--- src/rtl/cpu_6502_operand_fetch.sv ---
// cpu_6502_operand_fetch -- 6502 operand fetch and effective-address unit.
//
// Purpose: once the IR decoder has classified an instruction, this block
// fetches its operand bytes over a simple single-cycle read bus. It resolves
// every 6502 addressing mode to an effective address, an immediate/relative
// byte and the PC value past the operand.
//
// Ports:
//   i_clk           clock; all state changes on its rising edge
//   i_reset         synchronous active-high reset (takes priority over start)
//   i_start         begin a fetch; accepted only while o_busy = 0
//   i_operand_type  addressing mode (operand_type_t)
//   i_pc            address of the first operand byte
//   i_x, i_y        index registers, sampled with i_start
//   i_mem_data      read data, valid at the end of a cycle with o_mem_rd = 1
//   o_mem_addr      bus address (0 while no read is issued)
//   o_mem_rd        bus read strobe
//   o_busy          1 in every state except IDLE
//   o_done          one-cycle completion pulse
//   o_ea            effective address
//   o_operand       immediate/relative byte
//   o_pc_next       PC past the operand
//   o_page_cross    indexed add carried into the high byte
//
// Result outputs hold their values from o_done until the next accepted start.

package cpu_6502_operand_fetch_pkg;
  typedef enum logic [3:0] {
    IMPLIED          = 4'd0,
    ACCUMULATOR      = 4'd1,
    IMMEDIATE        = 4'd2,
    RELATIVE         = 4'd3,
    ZP               = 4'd4,
    ZP_X             = 4'd5,
    ZP_Y             = 4'd6,
    ABSOLUTE         = 4'd7,
    ABSOLUTE_X       = 4'd8,
    ABSOLUTE_Y       = 4'd9,
    INDIRECT         = 4'd10,
    INDEX_X_INDIRECT = 4'd11,
    INDEX_Y_INDIRECT = 4'd12
  } operand_type_t;
endpackage

module cpu_6502_operand_fetch
  import cpu_6502_operand_fetch_pkg::*;
#(
  parameter int PAGE_PENALTY = 1
) (
  input  logic          i_clk,
  input  logic          i_reset,
  input  logic          i_start,
  input  operand_type_t i_operand_type,
  input  logic [15:0]   i_pc,
  input  logic [7:0]    i_x,
  input  logic [7:0]    i_y,
  input  logic [7:0]    i_mem_data,
  output logic [15:0]   o_mem_addr,
  output logic          o_mem_rd,
  output logic          o_busy,
  output logic          o_done,
  output logic [15:0]   o_ea,
  output logic [7:0]    o_operand,
  output logic [15:0]   o_pc_next,
  output logic          o_page_cross
);

  typedef enum logic [2:0] {
    IDLE   = 3'd0,
    OPR_LO = 3'd1,
    OPR_HI = 3'd2,
    PTR_LO = 3'd3,
    PTR_HI = 3'd4,
    FIXUP  = 3'd5,
    DONE   = 3'd6
  } state_t;

  // Indexed 16-bit add with wrap; bit 16 of the result is the carry out of
  // bit 7 (the page-crossing indication), bits 15:0 are the wrapped sum.
  function automatic logic [16:0] index_add(input logic [15:0] base, input logic [7:0] idx);
    logic [8:0]  lo_sum;
    logic [15:0] sum;
    lo_sum = {1'b0, base[7:0]} + {1'b0, idx};
    sum    = base + {8'h00, idx};
    return {lo_sum[8], sum};
  endfunction

  state_t        state_r;
  state_t        state_next_s;
  operand_type_t type_r;
  logic [15:0]   pc_r;
  logic [7:0]    x_r;
  logic [7:0]    y_r;
  logic [7:0]    lo_r;
  logic [7:0]    lo_next_s;
  logic [15:0]   ptr_r;
  logic [15:0]   ptr_next_s;

  logic [15:0]   ea_r;
  logic [7:0]    operand_r;
  logic [15:0]   pc_next_r;
  logic          page_cross_r;
  logic          busy_r;
  logic          done_r;

  logic          load_out_s;
  logic [15:0]   ea_s;
  logic [7:0]    operand_s;
  logic [15:0]   pc_next_s;
  logic          page_cross_s;
  logic [15:0]   mem_addr_s;
  logic          mem_rd_s;
  logic [7:0]    idx_s;
  logic [16:0]   idx_sum_s;
  logic          accept_s;

  assign accept_s = (state_r == IDLE) && i_start;

  // ABSOLUTE_X is the only final-add mode that uses X; ABSOLUTE_Y and
  // INDEX_Y_INDIRECT both add Y. The base high byte is the byte arriving now.
  assign idx_s     = (type_r == ABSOLUTE_X) ? x_r : y_r;
  assign idx_sum_s = index_add({i_mem_data, lo_r}, idx_s);

  // Next-state, bus request and result computation.
  always_comb begin
    state_next_s = state_r;
    lo_next_s    = lo_r;
    ptr_next_s   = ptr_r;
    load_out_s   = 1'b0;
    ea_s         = 16'h0000;
    operand_s    = 8'h00;
    pc_next_s    = pc_r;
    page_cross_s = 1'b0;
    mem_addr_s   = 16'h0000;
    mem_rd_s     = 1'b0;

    case (state_r)
      IDLE: begin
        if (i_start) begin
          case (i_operand_type)
            IMMEDIATE, RELATIVE, ZP, ZP_X, ZP_Y, ABSOLUTE, ABSOLUTE_X,
            ABSOLUTE_Y, INDIRECT, INDEX_X_INDIRECT, INDEX_Y_INDIRECT: begin
              state_next_s = OPR_LO;
            end
            default: begin
              // IMPLIED, ACCUMULATOR and any undefined code: no bus traffic.
              state_next_s = DONE;
              load_out_s   = 1'b1;
              pc_next_s    = i_pc;
            end
          endcase
        end else begin
          state_next_s = IDLE;
        end
      end

      OPR_LO: begin
        mem_rd_s   = 1'b1;
        mem_addr_s = pc_r;
        case (type_r)
          IMMEDIATE, RELATIVE: begin
            state_next_s = DONE;
            load_out_s   = 1'b1;
            operand_s    = i_mem_data;
            ea_s         = pc_r;
            pc_next_s    = pc_r + 16'd1;
          end
          ZP, ZP_X, ZP_Y: begin
            state_next_s = DONE;
            load_out_s   = 1'b1;
            pc_next_s    = pc_r + 16'd1;
            // Zero-page indexing wraps inside page zero.
            if (type_r == ZP_X) begin
              ea_s = {8'h00, i_mem_data + x_r};
            end else if (type_r == ZP_Y) begin
              ea_s = {8'h00, i_mem_data + y_r};
            end else begin
              ea_s = {8'h00, i_mem_data};
            end
          end
          ABSOLUTE, ABSOLUTE_X, ABSOLUTE_Y: begin
            state_next_s = OPR_HI;
            lo_next_s    = i_mem_data;
          end
          INDIRECT: begin
            state_next_s = OPR_HI;
            ptr_next_s   = {ptr_r[15:8], i_mem_data};
          end
          INDEX_X_INDIRECT: begin
            state_next_s = PTR_LO;
            ptr_next_s   = {8'h00, i_mem_data + x_r};
          end
          INDEX_Y_INDIRECT: begin
            state_next_s = PTR_LO;
            ptr_next_s   = {8'h00, i_mem_data};
          end
          default: begin
            state_next_s = DONE;
            load_out_s   = 1'b1;
          end
        endcase
      end

      OPR_HI: begin
        mem_rd_s   = 1'b1;
        mem_addr_s = pc_r + 16'd1;
        case (type_r)
          ABSOLUTE: begin
            state_next_s = DONE;
            load_out_s   = 1'b1;
            ea_s         = {i_mem_data, lo_r};
            pc_next_s    = pc_r + 16'd2;
          end
          ABSOLUTE_X, ABSOLUTE_Y: begin
            load_out_s   = 1'b1;
            ea_s         = idx_sum_s[15:0];
            page_cross_s = idx_sum_s[16];
            pc_next_s    = pc_r + 16'd2;
            if ((PAGE_PENALTY != 0) && idx_sum_s[16]) begin
              state_next_s = FIXUP;
            end else begin
              state_next_s = DONE;
            end
          end
          INDIRECT: begin
            state_next_s = PTR_LO;
            ptr_next_s   = {i_mem_data, ptr_r[7:0]};
          end
          default: begin
            state_next_s = DONE;
            load_out_s   = 1'b1;
          end
        endcase
      end

      PTR_LO: begin
        mem_rd_s     = 1'b1;
        mem_addr_s   = ptr_r;
        lo_next_s    = i_mem_data;
        state_next_s = PTR_HI;
      end

      PTR_HI: begin
        mem_rd_s   = 1'b1;
        // Pointer increment stays within its page (NMOS behaviour, and the
        // zero-page wrap for the indexed-indirect modes).
        mem_addr_s = {ptr_r[15:8], ptr_r[7:0] + 8'd1};
        load_out_s = 1'b1;
        case (type_r)
          INDIRECT: begin
            state_next_s = DONE;
            ea_s         = {i_mem_data, lo_r};
            pc_next_s    = pc_r + 16'd2;
          end
          INDEX_X_INDIRECT: begin
            state_next_s = DONE;
            ea_s         = {i_mem_data, lo_r};
            pc_next_s    = pc_r + 16'd1;
          end
          INDEX_Y_INDIRECT: begin
            ea_s         = idx_sum_s[15:0];
            page_cross_s = idx_sum_s[16];
            pc_next_s    = pc_r + 16'd1;
            if ((PAGE_PENALTY != 0) && idx_sum_s[16]) begin
              state_next_s = FIXUP;
            end else begin
              state_next_s = DONE;
            end
          end
          default: begin
            state_next_s = DONE;
          end
        endcase
      end

      FIXUP: begin
        state_next_s = DONE;
      end

      DONE: begin
        state_next_s = IDLE;
      end

      default: begin
        state_next_s = IDLE;
      end
    endcase
  end

  // State, working registers and held results.
  always_ff @(posedge i_clk) begin
    if (i_reset) begin
      state_r      <= IDLE;
      type_r       <= IMPLIED;
      pc_r         <= 16'h0000;
      x_r          <= 8'h00;
      y_r          <= 8'h00;
      lo_r         <= 8'h00;
      ptr_r        <= 16'h0000;
      ea_r         <= 16'h0000;
      operand_r    <= 8'h00;
      pc_next_r    <= 16'h0000;
      page_cross_r <= 1'b0;
      busy_r       <= 1'b0;
      done_r       <= 1'b0;
    end else begin
      state_r <= state_next_s;
      lo_r    <= lo_next_s;
      ptr_r   <= ptr_next_s;
      busy_r  <= (state_next_s != IDLE);
      done_r  <= (state_next_s == DONE);
      if (accept_s) begin
        type_r <= i_operand_type;
        pc_r   <= i_pc;
        x_r    <= i_x;
        y_r    <= i_y;
      end else begin
        type_r <= type_r;
        pc_r   <= pc_r;
        x_r    <= x_r;
        y_r    <= y_r;
      end
      if (load_out_s) begin
        ea_r         <= ea_s;
        operand_r    <= operand_s;
        pc_next_r    <= pc_next_s;
        page_cross_r <= page_cross_s;
      end else begin
        ea_r         <= ea_r;
        operand_r    <= operand_r;
        pc_next_r    <= pc_next_r;
        page_cross_r <= page_cross_r;
      end
    end
  end

  // Bus address depends only on state and registered bytes, never on the
  // data arriving in the same cycle.
  assign o_mem_addr   = mem_addr_s;
  assign o_mem_rd     = mem_rd_s;
  assign o_busy       = busy_r;
  assign o_done       = done_r;
  assign o_ea         = ea_r;
  assign o_operand    = operand_r;
  assign o_pc_next    = pc_next_r;
  assign o_page_cross = page_cross_r;

endmodule

--- config.mk ---
export PLATFORM = ihp-sg13g2
export DESIGN_NAME = cpu_6502_operand_fetch
export DESIGN_NICKNAME = d
export VERILOG_FILES = /design/src/rtl/cpu_6502_operand_fetch.sv
export SDC_FILE = /design/constraint.sdc
export NUM_CORES = 1
export LEC_CHECK = 0
export ABC_AREA = 1
export BUFFER_PORTS_ARGS = -buffer_cell sg13g2_buf_2
export CORE_UTILIZATION = 60
export CTS_CLUSTER_DIAMETER = 200
export DETAILED_ROUTE_END_ITERATION = 10
export GPL_TIMING_DRIVEN = 0
export HOLD_SLACK_MARGIN = 0.12
export PLACE_DENSITY = 0.88
export SYNTH_ARGS = -nofsm -noshare
export SYNTH_HDL_FRONTEND = slang
export SYNTH_SLANG_ARGS = --single-unit
--- constraint.sdc ---
create_clock -name i_clk -period 3.5 [get_ports i_clk]
set_clock_uncertainty 0.2 [all_clocks]
set_input_delay 0.7 -clock i_clk [delete_from_list [all_inputs] [get_ports i_clk]]
set_output_delay 0.7 -clock i_clk [all_outputs]
set_load 0.01 [all_outputs]
**Word level (Yosys, flattened, before mapping)**

Cells that the tools add are included.

- Output and inout bits: 60
- Flip-flop bits (word level): 106
- Logic and storage cells: 111

- Mux-type cells: 37
- Bitwise logic cells: 1
- Reduce and logical (&&, ||, !) cells: 20
- Add/subtract/negate cells: 7
- Equality and inequality tests: 32

Operators by type and width:

| cell | count |
|---|---|
| $pmux 16 s2 | 5 |
| $pmux 16 s4 | 2 |
| $pmux 16 s3 | 2 |
| $mux 16 | 5 |
| $mux 8 | 6 |
| $eq 4x4->1 const B | 10 |
| $eq 4x3->1 const B | 8 |
| $pmux 3 s6 | 1 |
| $add 16x1->16 const B | 1 |
| $add 16x2->16 const B | 1 |
| $add 16x8->16 | 1 |
| $add 8x8->8 | 2 |
| $eq 4x2->1 const B | 4 |
| $pmux 8 s2 | 1 |
| $pmux 3 s2 | 2 |
| $reduce_or 11->1 | 1 |
| $add 8x8->9 | 1 |
| $eq 3x3->1 const B | 3 |
| $mux 3 | 3 |
| $add 8x1->8 const B | 1 |
| $reduce_or 2->1 | 4 |
| $reduce_or 4->1 | 2 |
| $mux 1 | 7 |
| $eq 3x2->1 const B | 2 |
| other kinds (17) | 22 |

**Depth between registers and ports, before layout**

Gate-level depths: netlist of the first run.

- Depth in word-level cells: 7
- Gate-level depth with buffers: 22
- Gate-level depth less buffers: 21

**Worst setup path after synthesis of the first run**

Ideal clock, no wire load.

- Path type: register to output
- Start point: register pc_r[2]
- End point: output o_mem_addr[15]
- Required time: 2600 ps
- Path slack: 1048 ps
- Buffers on the path: 1
- Arrival time: 1552 ps
- Stages on the path, launching flop included: 17
- Cells stage by stage: dfrbpq_1 -> buf_8 -> nand3_1 -> nor2_2 -> nand2_2 -> nor2_2 -> nand2_2 -> nor2_2 -> nand2_2 -> nor3_2 -> nand2_2 -> nor2_2 -> nand2_2 -> xnor2_1 -> inv_2 -> a21oi_2 -> o21ai_1

- Word-level cells in the longest chain between the ends: 2

RTL lines:

| element | RTL line | text |
|---|---|---|
| from (decl) | 91 | `logic [15:0] pc_r;` |
| from (signal assigned) | 314 | `pc_r <= i_pc;` |
| from (signal assigned) | 319 | `pc_r <= pc_r;` |
| $add 16x1->16 | 206 | `mem_addr_s = pc_r + 16'd1;` |
| $pmux 16 s4 | 137 | `case (state_r)` |
| to (decl) | 58 | `output logic [15:0] o_mem_addr,` |

No other way between the ends.

**Worst setup path in the final report of the first run**

Ends and elaborated chain as after synthesis.

==> results of run 1 <==
## worst min-delay path, stage by stage, from the launching register on
cell and delay, ps:
sg13g2_dfrbpq_1 180, sg13g2_a22oi_1 70, sg13g2_nor2_1 40
## sequential cells by signal, indices dropped and copies added (netlist names), 3 cells and up
name	count
o_operand	8
state_r	3
pc_r	16
o_ea	16
o_pc_next	16
y_r	8
ptr_r	16
lo_r	8
x_r	8
type_r	4
## report_power, final
part           internal (mW)  switching, mW
clock                  0.690          0.362
sequential              2.00          0.128
combinational          0.586           1.20
## layout make-up
cell class              instances  area share, %
plain buffers                  59           3.17
clock buffers                  17           4.70
clock inverters                 6          0.205
inverters                     115           4.04
multi-input cells             712           41.1
flip-flops and latches        106           32.6
tie cells                     106           4.83
repair buffers                164           9.35
## metrics by stage
| stage | cell area, um2 | setup slack, ps | power, mW |
|---|---|---|---|
| 2_1_floorplan | 13700 | 1050 | 3.19 |
| 6_report | 15900 | 307 | 4.96 |
| 4_1_cts | 15900 | 352 | 4.93 |
| 3_5_place_dp | 14900 | 634 | 3.86 |
| 3_3_place_gp | 14600 | 754 | 3.70 |
| 5_1_grt | 15900 | 83.3 | 5.19 |
## worst min-delay path by stage
stage / endpoint / slack, ps / depth (start not counted)
2_1_floorplan: ptr_r[8]$_SDFFE_PP0P_ / 80 / 2
3_3_place_gp: o_operand[0]$_SDFFE_PP0P_ / 90 / 2
3_5_place_dp: o_operand[3]$_SDFFE_PP0P_ / 100 / 2
4_1_cts: lo_r[2]$_SDFFE_PP0P_ / 120 / 2
5_1_grt: o_operand[7]$_SDFFE_PP0P_ / 140 / 2
6_report: o_operand[7]$_SDFFE_PP0P_ / 130 / 2
## metal layers
metal	part of all wire [%]	GRT usage, %	up-vias
Metal2	44	36.3	3604
Metal4	14	3.28	29
Metal3	41	21.7	563
Metal1	-	-	3889
Metal5	0.81	0.0849	-
## layout by cell type (no fill, tap or decap), types with 9 or more instances in the layout
cell type | netlist | routed
sg13g2_xor2_1 | 20 | 20
sg13g2_dfrbpq_1 | 106 | 106
sg13g2_nor2_2 | 11 | 11
sg13g2_nand2_2 | 16 | 16
sg13g2_nor3_1 | 9 | 9
sg13g2_nand2_1 | 155 | 155
sg13g2_inv_1 | 109 | 115
sg13g2_nand2b_1 | 12 | 12
sg13g2_xnor2_1 | 18 | 18
sg13g2_buf_16 | 0 | 16
sg13g2_a22oi_1 | 25 | 25
sg13g2_o21ai_1 | 123 | 123
sg13g2_nor2_1 | 87 | 87
sg13g2_tiehi | 1 | 106
sg13g2_dlygate4sd3_1 | 0 | 13
sg13g2_buf_2 | 2 | 102
sg13g2_buf_1 | 52 | 103
sg13g2_a21oi_1 | 129 | 129
sg13g2_a221oi_1 | 26 | 26
sg13g2_nor2b_1 | 9 | 9
sg13g2_nand3_1 | 46 | 46
## cells by family after synthesis
family                    count (synthesis)
and+or+nand+nor                         368
AOI/OAI and AO/OA                       306
buffers and inverters                   174
DFF                                     106
xor gates and xnor gates                 38
other                                     1
==> results.md, run 1 <==
- The critical hold path startpoint is o_operand[7]$_SDFFE_PP0P_.
- The setup check on the worst reg-to-reg path leaves a slack of 890 ps.
- The max-fanout violation count is 1.
- Setup repair after global routing left no endpoint under its margin.
- The critical path crosses 17 cells after its start point.
- The critical path is of the register to output port type.
- In the final layout, the multi-input gates occupy 0.00655 mm2.
- The number of nets with antenna violations after routing is 0.
- The overflow left after global routing is 0.
- Summed over all nets, wire length on Metal3 after detailed routing comes to 14.9 mm.
- Traced cell by cell, the critical path runs through buf_8, nand3_1, nor2_2, nand2_2, nor2_2, nand2_2, nor2_2, nand2_2, nor3_2, nand2_2, nor2_2, nand2_2, xnor2_1, inv_2, a21oi_2, o21ai_1, buf_2.
- The final setup violation count is 0.
- The critical path's most frequent cell is sg13g2_nand2_2.
- The sum of negative setup slack is 0 ps.
- The Metal4 layer wire length in the routed design is 5.09 mm.
- Summing the areas of all and, or, nand and nor instances in the mapped netlist gives 23.4% of the synthesized area.
- The end of the worst register-to-register path is o_pc_next[5]$_SDFFE_PP0P_.
- The via count of the routed design is 8085.
- The sequential cell area is 0.00519 mm2.
- After clock tree synthesis, the flow added hold-fix buffers numbering 13.
- The floorplan has 38 rows.
- The required time at the worst-slack endpoint is 2600 ps.
- The starting density of the core is 61.5%.
- The critical path launch point type is a register.
- The number of antenna violations at the first check in global routing came to 0.
- The total power density per cell area is 311 mW/mm2.
- Final hold analysis gives a worst-case slack of 126 ps.
- The number of primary I/O pins is 107.
- The launch point of the worst reg-to-reg path is state_r[1]$_SDFF_PP0_.
- The class of the most critical hold timing path is register to register.
- The final cell utilization of the core is 76.0%.
- The synthesized design spends more area on one cell type than any other, namely sg13g2_dfrbpq_1.
- The final wirelength is 36.2 mm.
- Of the synthesized area, sequential elements account for 40.3%.
- The critical path contains buffers and inverters numbering 3 combined.
- The fmax is 313 MHz.
- For this run, the number of Yosys warnings is 1.
- The post-synthesis cell type count is 30.
- Synthesis inferred 106 register bits.
- The final routed DRC violation total is 0.
- Global routing used 14.8% of the available tracks.
- The final count of pins violating max slew is 0.
- The detail-routed net length per standard cell is 28.2 um.
- The cell family contributing the most delay on the critical path is simple AND/OR/NAND/NOR gates.
- The post-synthesis area per instance is 13.0 um2.
- The area growth from synthesis to layout is 23.5%.
- After detailed routing, the wire length on Metal2 is 15.9 mm.
- The dominant synthesized flop cell is sg13g2_dfrbpq_1.
- The post-synthesis compound-gate area fraction is 23.1%.
- The checks that failed: fanout limit.
- The highest cell delay on the worst timing path is 190 ps.
- Clock latency on the worst-skew pair, taken at its later pin, is 310 ps.
- The number of vias per cell after detailed routing is 6.29.
- The path depth of the worst reg2reg path is 14.
- The headroom to the max-slew limit is 80.1%.
- The leakage power of the design is 398 nW.
- The gate count of the mapped netlist is 993.
- The pre-antenna-repair detailed-routing pass consisted of 5 iterations.
- The sort of element at the end of the critical path is an output port.
- In the post-synthesis netlist, the cell with the most instances is sg13g2_nand2_1.
- In this run, post-CTS repair resized a total of 0 instances.
- The slowest stage of the critical path belongs to the cell sg13g2_dfrbpq_1.
- Of the post-synthesis cell area, the part taken by muxes is 0%.
- The tool flagged a number of max-cap violations equal to 0.
- The largest family of logic cells by synthesized area is simple AND/OR/NAND/NOR gates.
- The data arrival time of the critical path is 2290 ps.
- Buffers inserted during clock tree synthesis total 17.
- For the finished layout, the period the worst path requires is 3190 ps.
- Of all nets on the critical path, the largest fanout is 6.
- The total of buffers placed on input and output ports is 100.
- The number of global-route vias before repair came to 7756.
- TritonCTS built the clock tree.
- VDD sags by at most 8.87 mV.
- The synthesized netlist devotes 4.28% of its cell area to XOR and XNOR gates.
- The critical path capture point is o_mem_addr[15].
- By area the synthesized netlist is led by sg13g2_dfrbpq_1, sg13g2_a21oi_1, sg13g2_nand2_1.
- The fraction of final layout cells with drive strength greater than 1 is 12.7%.
- Counting the fill cells in the layout gives 1005.
- The run finished, with violations left.
- Counting along the longest clock path gives a buffer depth of 2.
- The die is 182 um wide.
- The floorplan step defined a die boundary enclosing 0.0330 mm2.
- The critical path starts at pc_r[2]$_SDFFE_PP0P_.
- The library cell used as clock root buffer is sg13g2_buf_8.
- The tap cell instance count is 0.
- The number of clock sinks seen by CTS is 106.
- The post-layout net count is 1328.
- For the pin with the worst max-slew slack, the measured transition is 499 ps.
- The cell total after placement is 1249.
- The global-route wire length before repair is 54.9 mm.
- The share of the synthesized area in the top cell type is 40.3%.
- The routability congestion estimate from global placement is 0.550.
- After clock tree synthesis, the clock-pin slew on the worst setup and hold paths is 30 ps.
- The number of antenna diodes in the final layout is 0.
- The synthesized cell area is 0.0129 mm2.
- The wire-length estimate of the detail-placed layout is 29.5 mm.
- The final worst-path cycle share is 91.2%.
- The pin count of the biggest net entering global routing is 17.
- For this block, the initial DRC count from the detailed router was 810.
- The finished layout holds 1285 standard cells, fillers aside.
- The die height is 182 um.
- The number of failing hold endpoints at the final stage is 0.
- By count the netlist is led by sg13g2_nand2_1, sg13g2_a21oi_1, sg13g2_o21ai_1.
- The total area inside the core boundary comes to 0.0210 mm2.
- The count of H-tree levels built during CTS is 4.
- Once the clock tree was built, the setup fixing pass inserted 0 buffers.
Note: power is estimated with default switching activity, not from simulation.
==> inputs of run 2 (changes only) <==
Settings changed: CTS_BUF_LIST set to sg13g2_buf_8.
Clock period 3.5 ns to 3.2 ns, I/O delays scaled along.
==> results.md, run 2 (same netlist as run 1, synthesis figures left out) <==
- The top cell types in the final layout, fill and taps aside, are sg13g2_nand2_1, sg13g2_a21oi_1, sg13g2_o21ai_1, sg13g2_inv_1, sg13g2_buf_1.
- The routability congestion estimate from global placement is 0.550 (unchanged).
- CTS placed an instance of sg13g2_buf_8 at the clock tree root.
- The fraction of final layout cells with drive strength greater than 1 is 12.6% (-0.098 points).
- The CTS tree is done.
- The leakage power of the design is 402 nW (+0.99%).
- The headroom to the max-slew limit was 80.6% (+0.48 points).
- Traced cell by cell, the critical path runs through buf_8, nand3_1, nor2_2, nand2_2, nor2_2, nand2_2, nor2_2, nand2_2, nor3_2, nand2_2, nor2_2, xnor2_1, nand2_1, o21ai_1, o21ai_1, buf_2.
- The min-delay analysis places its worst path in the category register to register.
- The CTS clock-pin slew for the worst setup and hold paths is 30 ps (about the same).
- The path depth of the worst reg2reg path is 22 (+8).
- The total of fill cells in the finished design is 1051 (+4.6%).
- The type of the setup path with the least slack is register to output port.
- On the critical path, the stage with the largest delay is an instance of sg13g2_dfrbpq_1.
- The post-placement cell area is 0.0149 mm2 (unchanged).
- The net switching power is 1.79 mW (+6.0%).
- The final count of pins violating max slew is 0 (unchanged).
- The number of vias per cell after detailed routing was 6.31 (+0.27%).
- The highest cell delay on the worst timing path was 190 ps (about the same).
- The number of clock sinks seen by CTS came to 106 (unchanged).
- The pin count of the biggest net entering global routing is 17 (unchanged).
- The number of primary I/O pins is 107 (unchanged).
- The global-route wire length before repair was 54.6 mm (-0.59%).
- The sum of negative setup slack is 0 ps (unchanged).
- The total power density per cell area is 320 mW/mm2 (+2.7%).
- The total half-perimeter wirelength after legalization and detailed placement is 29.5 mm (unchanged).
- The required time at the worst-slack endpoint is 2360 ps (-240 ps).
- The number of antenna violations at the first check in global routing came to 0 (unchanged).
- The floorplan die area was 0.0330 mm2 (unchanged).
- The overflow left after global routing was 0 (unchanged).
- The proportion of power drawn by combinational gates was 39.0% (+3.1 points).
- The count of standard-cell rows is 38 (unchanged).
- The max-fanout violation count is 1 (unchanged).
- The peak supply drop is 6.49 mV (-27%).
- The detail-routed net length per standard cell came to 28.0 um (-0.64%).
- The internal power is 3.21 mW (-1.8%).
- The post-layout net count came to 1338 (+0.75%).
- The area taken by multi-input logic gates came to 0.00655 mm2 (unchanged).
- The starting density of the core is 61.5% (unchanged).
- The die height came to 182 um (unchanged).
- The checks that failed: fanout limit.
- The data arrival time of the critical path was 2230 ps (-60 ps).
- The number of DRC markers after the initial detailed-route iteration is 755 (-6.8%).
- The final wirelength is 36.2 mm (+0.14%).
- The count of H-tree levels built during CTS is 4 (unchanged).
- The final cell utilization of the core is 74.7% (-1.4 points).
- The final routed DRC violation total is 0 (unchanged).
- The total of buffers placed on input and output ports came to 100 (unchanged).
- The number of global-route vias before repair is 7765 (+0.12%).
- The width of the chip was 182 um (unchanged).
- The clock insertion delay at the later pin of the skew report is 240 ps (-70 ps).
- The slew at the pin closest to its max-slew limit was 487 ps (-12.1 ps).
- Counting I/O delays and the setup requirement, the final critical path takes 3070 ps.
- The final setup violation count is 0 (unchanged).
- The tap cell instance count came to 0 (unchanged).
- The number of max-cap violations is 0 (unchanged).
- Based on the critical path, the design can be clocked at up to 326 MHz.
- The number of antenna cells inserted came to 0 (unchanged).
- The largest fanout on the critical path is 8 (+2).
- The via count of the routed design is 8170 (+1.1%).
- The share of power burned in the clock network is 14.6% (-6.6 points).
- The hold-critical path depth is 2 (unchanged).
- The number of nets with antenna violations after routing is 0 (unchanged).
- In the finished design, the share of the clock period the worst path needs comes to 95.8%.
- The most common cell after layout, fill and taps aside is sg13g2_nand2_1.
- The area overhead of the layout relative to synthesis is 21.3%.
- STA classifies the critical path endpoint as an output port.
- The number of detailed-routing iterations run before antenna repair is 6 (+1).
- The core region area is 0.0210 mm2 (unchanged).
- The number of cells in the finished layout apart from fillers is 1295 (+0.78%).
- The all-layer global routing usage is 14.7% (-0.12 points).
- The number of failing hold endpoints at the final stage was 0 (unchanged).
- The cell total after placement was 1249 (unchanged).
- The maximum buffer depth of the clock tree is 2 (unchanged).
- STA classifies the critical path startpoint as a register.
- The design area is 0.0156 mm2 (-1.8%).
- The final hold slack was 113 ps (-12.7 ps).
- The worst slack after detailed placement was 394 ps (-240 ps).
- The number of buffers created by CTS came to 17 (unchanged).
- The overall power is 5.00 mW (+0.84%).
- The flow ran to the end, but the final reports show violations.
- The power share of the sequential group came to 46.4% (+3.6 points).
- The worst-case setup margin in the final layout is 134 ps (-173 ps).
- The sequential cell area is 0.00519 mm2 (unchanged).
- The switching power as a share of total power was 35.8% (+1.7 points).
[run 2: final timing paths]
kind	startpoint	endpoint	slack [ps]
min	o_pc_next[5]$_SDFFE_PP0P_	o_pc_next[5]$_SDFFE_PP0P_	110
max reg2reg	type_r[0]$_SDFFE_PP0P_	o_ea[15]$_SDFFE_PP0P_	590
min reg2reg	o_pc_next[5]$_SDFFE_PP0P_	o_pc_next[5]$_SDFFE_PP0P_	110
max	pc_r[1]$_SDFFE_PP0P_	o_mem_addr[14]	130
[run 2: final cells by class]
class | count | share of cell area (%)
Timing Repair Buffer | 174 | 9.92
Clock buffer | 17 | 2.56
Buffer | 59 | 3.22
Tie cell | 106 | 4.92
Multi-Input combinational cell | 712 | 41.9
Clock inverter | 6 | 0.209
Sequential cell | 106 | 33.2
Inverter | 115 | 4.12
[run 2: power by group through the flow]
stage	logic, mW	clock network [mW]	registers, mW
global route	2.13	0.780	2.34
floorplan	1.17	0	2.31
detailed placement	1.88	0	2.34
CTS	1.90	0.730	2.32
finish	1.95	0.730	2.32
global placement	1.72	0	2.33
[run 2: metal layers]
| layer | wire length [um] | global-route usage, % | vias to the layer above |
|---|---|---|---|
| Metal5 | 380 | 0.202 | - |
| Metal4 | 4890 | 2.75 | 42 |
| Metal3 | 15000 | 21.6 | 598 |
| Metal2 | 16000 | 36.3 | 3629 |
| Metal1 | - | - | 3901 |
[run 2: what timing repair did]
action,in CTS,in global routing
setup buffers,0,11
setup endpoints to repair,0,2
hold buffers,12,0
gates resized for setup,0,0
endpoints found under the hold margin,12,0
[run 2: critical path, delay by kind of cell, from the launching register on]
| family | cells | cell delay, ps |
|---|---|---|
| compound gates | 2 | 250 |
| xor+xnor | 1 | 110 |
| buf+inv | 2 | 210 |
| flops | 1 | 190 |
| simple gates | 11 | 1230 |
==> inputs of run 3 (changes only) <==
--- a/constraint.sdc
+++ b/constraint.sdc
@@ -4,2 +4,2 @@
 set_output_delay 0.64 -clock i_clk [all_outputs]
-set_load 0.01 [all_outputs]
+set_load 0.1 [all_outputs]
==> results.md, run 3 (same netlist as run 1, synthesis figures left out) <==
- The max-fanout violation count is 1 (unchanged).
- The hold-critical path depth is 2 (unchanged).
- The final hold slack is 114 ps (+0.491 ps).
- The net switching power came to 2.31 mW (+29%).
- The total of buffers placed on input and output ports was 100 (unchanged).
- The CTS tree is done.
- The fraction of final layout cells with drive strength greater than 1 is 12.5% (-0.087 points).
- The cell class contributing the biggest share of worst-path delay is simple AND/OR/NAND/NOR gates.
- The final critical path time including I/O delays and setup is 3110 ps (+47.7 ps).
- Leaving out fill and tap cells, the most frequent cells in the layout are sg13g2_nand2_1, sg13g2_a21oi_1, sg13g2_buf_1, sg13g2_o21ai_1, sg13g2_inv_1.
- STA classifies the critical path endpoint as an output port.
- The Metal4 layer wire length in the routed design is 4.82 mm (-1.4%).
- The run finished, with violations left.
- The floorplan die area was 0.0330 mm2 (unchanged).
- The most common cell after layout, fill and taps aside is sg13g2_nand2_1.
- The clock insertion delay at the later pin of the skew report is 240 ps (about the same).
- The all-layer global routing usage is 14.7% (unchanged).
- The overflow left after global routing was 0 (unchanged).
- The number of nets with antenna violations after routing is 0 (unchanged).
- The headroom to the max-slew limit is 79.9% (-0.66 points).
- CTS placed an instance of sg13g2_buf_8 at the clock tree root.
- The final routed DRC violation total is 0 (unchanged).
- The global-route wire length before repair was 54.6 mm (unchanged).
- The largest fanout on the critical path was 8 (unchanged).
- The critical path's most frequent cell is sg13g2_nand2_2.
- The routability congestion estimate from global placement is 0.550 (unchanged).
- The class of the most critical hold timing path is register to register.
- Walking the worst path, the cells encountered are buf_8, nand3_1, nor2_2, nand2_2, nor2_2, nand2_2, nor2_2, nand2_2, nor3_2, nand2_2, nor2_2, nand2_2, xnor2_1, inv_2, a21oi_2, o21ai_1, buf_8.
- The final setup violation count was 0 (unchanged).
- STA classifies the critical path startpoint as a register.
- The power share of the sequential group is 41.9% (-4.5 points).
- The total of fill cells in the finished design is 1034 (-1.6%).
- The number of logic stages on the critical path including buffering came to 17 (+1).
- The number of clock sinks seen by CTS came to 106 (unchanged).
- The final reports fail on fanout limit.
- The number of detailed-routing iterations run before antenna repair is 5 (-1).
- The number of buffers created by CTS came to 17 (unchanged).
- The number of DRC markers after the initial detailed-route iteration is 766 (+1.5%).
- The number of max-cap violations is 0 (unchanged).
- The number of global-route vias before repair came to 7765 (unchanged).
- The switching power as a share of total power is 41.8% (+6.0 points).
- The CTS clock-pin slew for the worst setup and hold paths was 30 ps (about the same).
- The path depth of the worst reg2reg path was 22 (unchanged).
- The die height is 182 um (unchanged).
- The detail-routed net length per standard cell is 28.3 um (+1.0%).
- The area taken by multi-input logic gates is 0.00655 mm2 (unchanged).
- The number of failing hold endpoints at the final stage came to 0 (unchanged).
- The total power density per cell area is 352 mW/mm2 (+10%).
- The data arrival time of the critical path is 2270 ps (+40 ps).
- The maximum buffer depth of the clock tree is 2 (unchanged).
- The core region area is 0.0210 mm2 (unchanged).
- The slew at the pin closest to its max-slew limit is 504 ps (+16.5 ps).
- The number of antenna cells inserted is 0 (unchanged).
- The post-layout net count was 1347 (+0.67%).
- The count of H-tree levels built during CTS came to 4 (unchanged).
- The total length of routed Metal3 wires is 15.4 mm (+2.7%).
- The number of vias per cell after detailed routing is 6.40 (+1.4%).
- The sum of negative setup slack is 0 ps (unchanged).
- The highest cell delay on the worst timing path is 190 ps (about the same).
- The proportion of power drawn by combinational gates is 44.9% (+5.9 points).
- The tap cell instance count came to 0 (unchanged).
- The share of power burned in the clock network is 13.2% (-1.4 points).
- The final count of pins violating max slew is 0 (unchanged).
- The critical path in this run is classified as register to output port.
- The sequential cell area was 0.00519 mm2 (unchanged).
- The internal power is 3.23 mW (+0.41%).
- The final wirelength is 36.9 mm (+1.7%).
- The leakage power of the design is 400 nW (-0.55%).
- The pin count of the biggest net entering global routing is 17 (unchanged).
- The number of cells in the finished layout apart from fillers is 1304 (+0.69%).
- The peak supply drop is 6.73 mV (+3.7%).
- The number of primary I/O pins was 107 (unchanged).
- The number of antenna violations at the first check in global routing came to 0 (unchanged).
- The count of standard-cell rows came to 38 (unchanged).
- The total half-perimeter wirelength after legalization and detailed placement is 29.5 mm (unchanged).
- The final worst-path cycle share is 97.3% (+1.5 points).
- The required time at the worst-slack endpoint is 2360 ps (about the same).
- The via count of the routed design was 8344 (+2.1%).
- The starting density of the core is 61.5% (unchanged).
- The width of the chip is 182 um (unchanged).
- The cell with the largest stage delay on the worst path is sg13g2_dfrbpq_1.
- The area overhead of the layout relative to synthesis is 22.0%.
- The fmax is 321 MHz (-1.5%).
- The worst-case setup margin in the final layout is 85.8 ps (-47.7 ps).
- The worst slack after detailed placement was 349 ps (-45.1 ps).
- The critical path buffer and inverter count came to 3 (+1).
- The cell total after placement is 1249 (unchanged).
- The routed length on Metal2 is 16.4 mm (+2.5%).
==> run 3: what timing repair did <==
action	CTS	global route
hold buffers	12	0
endpoints found under the setup margin	0	3
gates resized for setup	0	4
hold endpoints to repair	12	0
setup buffers	0	20
==> run 3: final cells by class <==
class	count	share of cell area [%]
Timing Repair Buffer	183	10.5
Inverter	115	4.09
Sequential cell	106	33.0
Clock inverter	6	0.207
Tie cell	106	4.89
Multi-Input combinational cell	712	41.6
Buffer	59	3.20
Clock buffer	17	2.55
==> run 3: worst paths after layout <==
kind | start | end | slack [ps]
worst max-delay path | pc_r[1]$_SDFFE_PP0P_ | o_mem_addr[15] | 90
worst min-delay path | o_pc_next[5]$_SDFFE_PP0P_ | o_pc_next[5]$_SDFFE_PP0P_ | 110
worst max register to register | type_r[0]$_SDFFE_PP0P_ | o_ea[15]$_SDFFE_PP0P_ | 550
worst min register to register | o_pc_next[5]$_SDFFE_PP0P_ | o_pc_next[5]$_SDFFE_PP0P_ | 110
==> run 3: metrics by stage <==
step / power (mW) / utilization, % / instance area (um2)
after floorplan: 3.99 / - / 13700
after global placement: 4.56 / 69.5 / 14600
after detailed placement: 4.73 / 71.3 / 14900
after CTS: 5.46 / 74.3 / 15600
after global routing: 5.77 / 75.1 / 15700
final: 5.54 / 75.1 / 15700
==> run 3: power by group through the flow <==
stage | clock [mW] | sequential [mW] | combinational, mW
finish | 0.732 | 2.32 | 2.48
global route | 0.780 | 2.34 | 2.65
CTS | 0.730 | 2.32 | 2.41
detailed placement | 0 | 2.34 | 2.39
global placement | 0 | 2.33 | 2.23
floorplan | 0 | 2.62 | 1.36
==> run 3: metal layers <==
layer	global-route usage (%)	share of wire, %
Metal3	21.6	42
Metal2	36.3	44
Metal5	0.202	0.75
Metal4	2.75	13
==> run 3: tightest hold or removal path, delay by kind of cell (launching register included) <==
kind | cells | cell delay, ps
flip-flops | 1 | 180
AND/OR/NAND/NOR | 1 | 30
AO/OA/AOI/OAI | 1 | 70
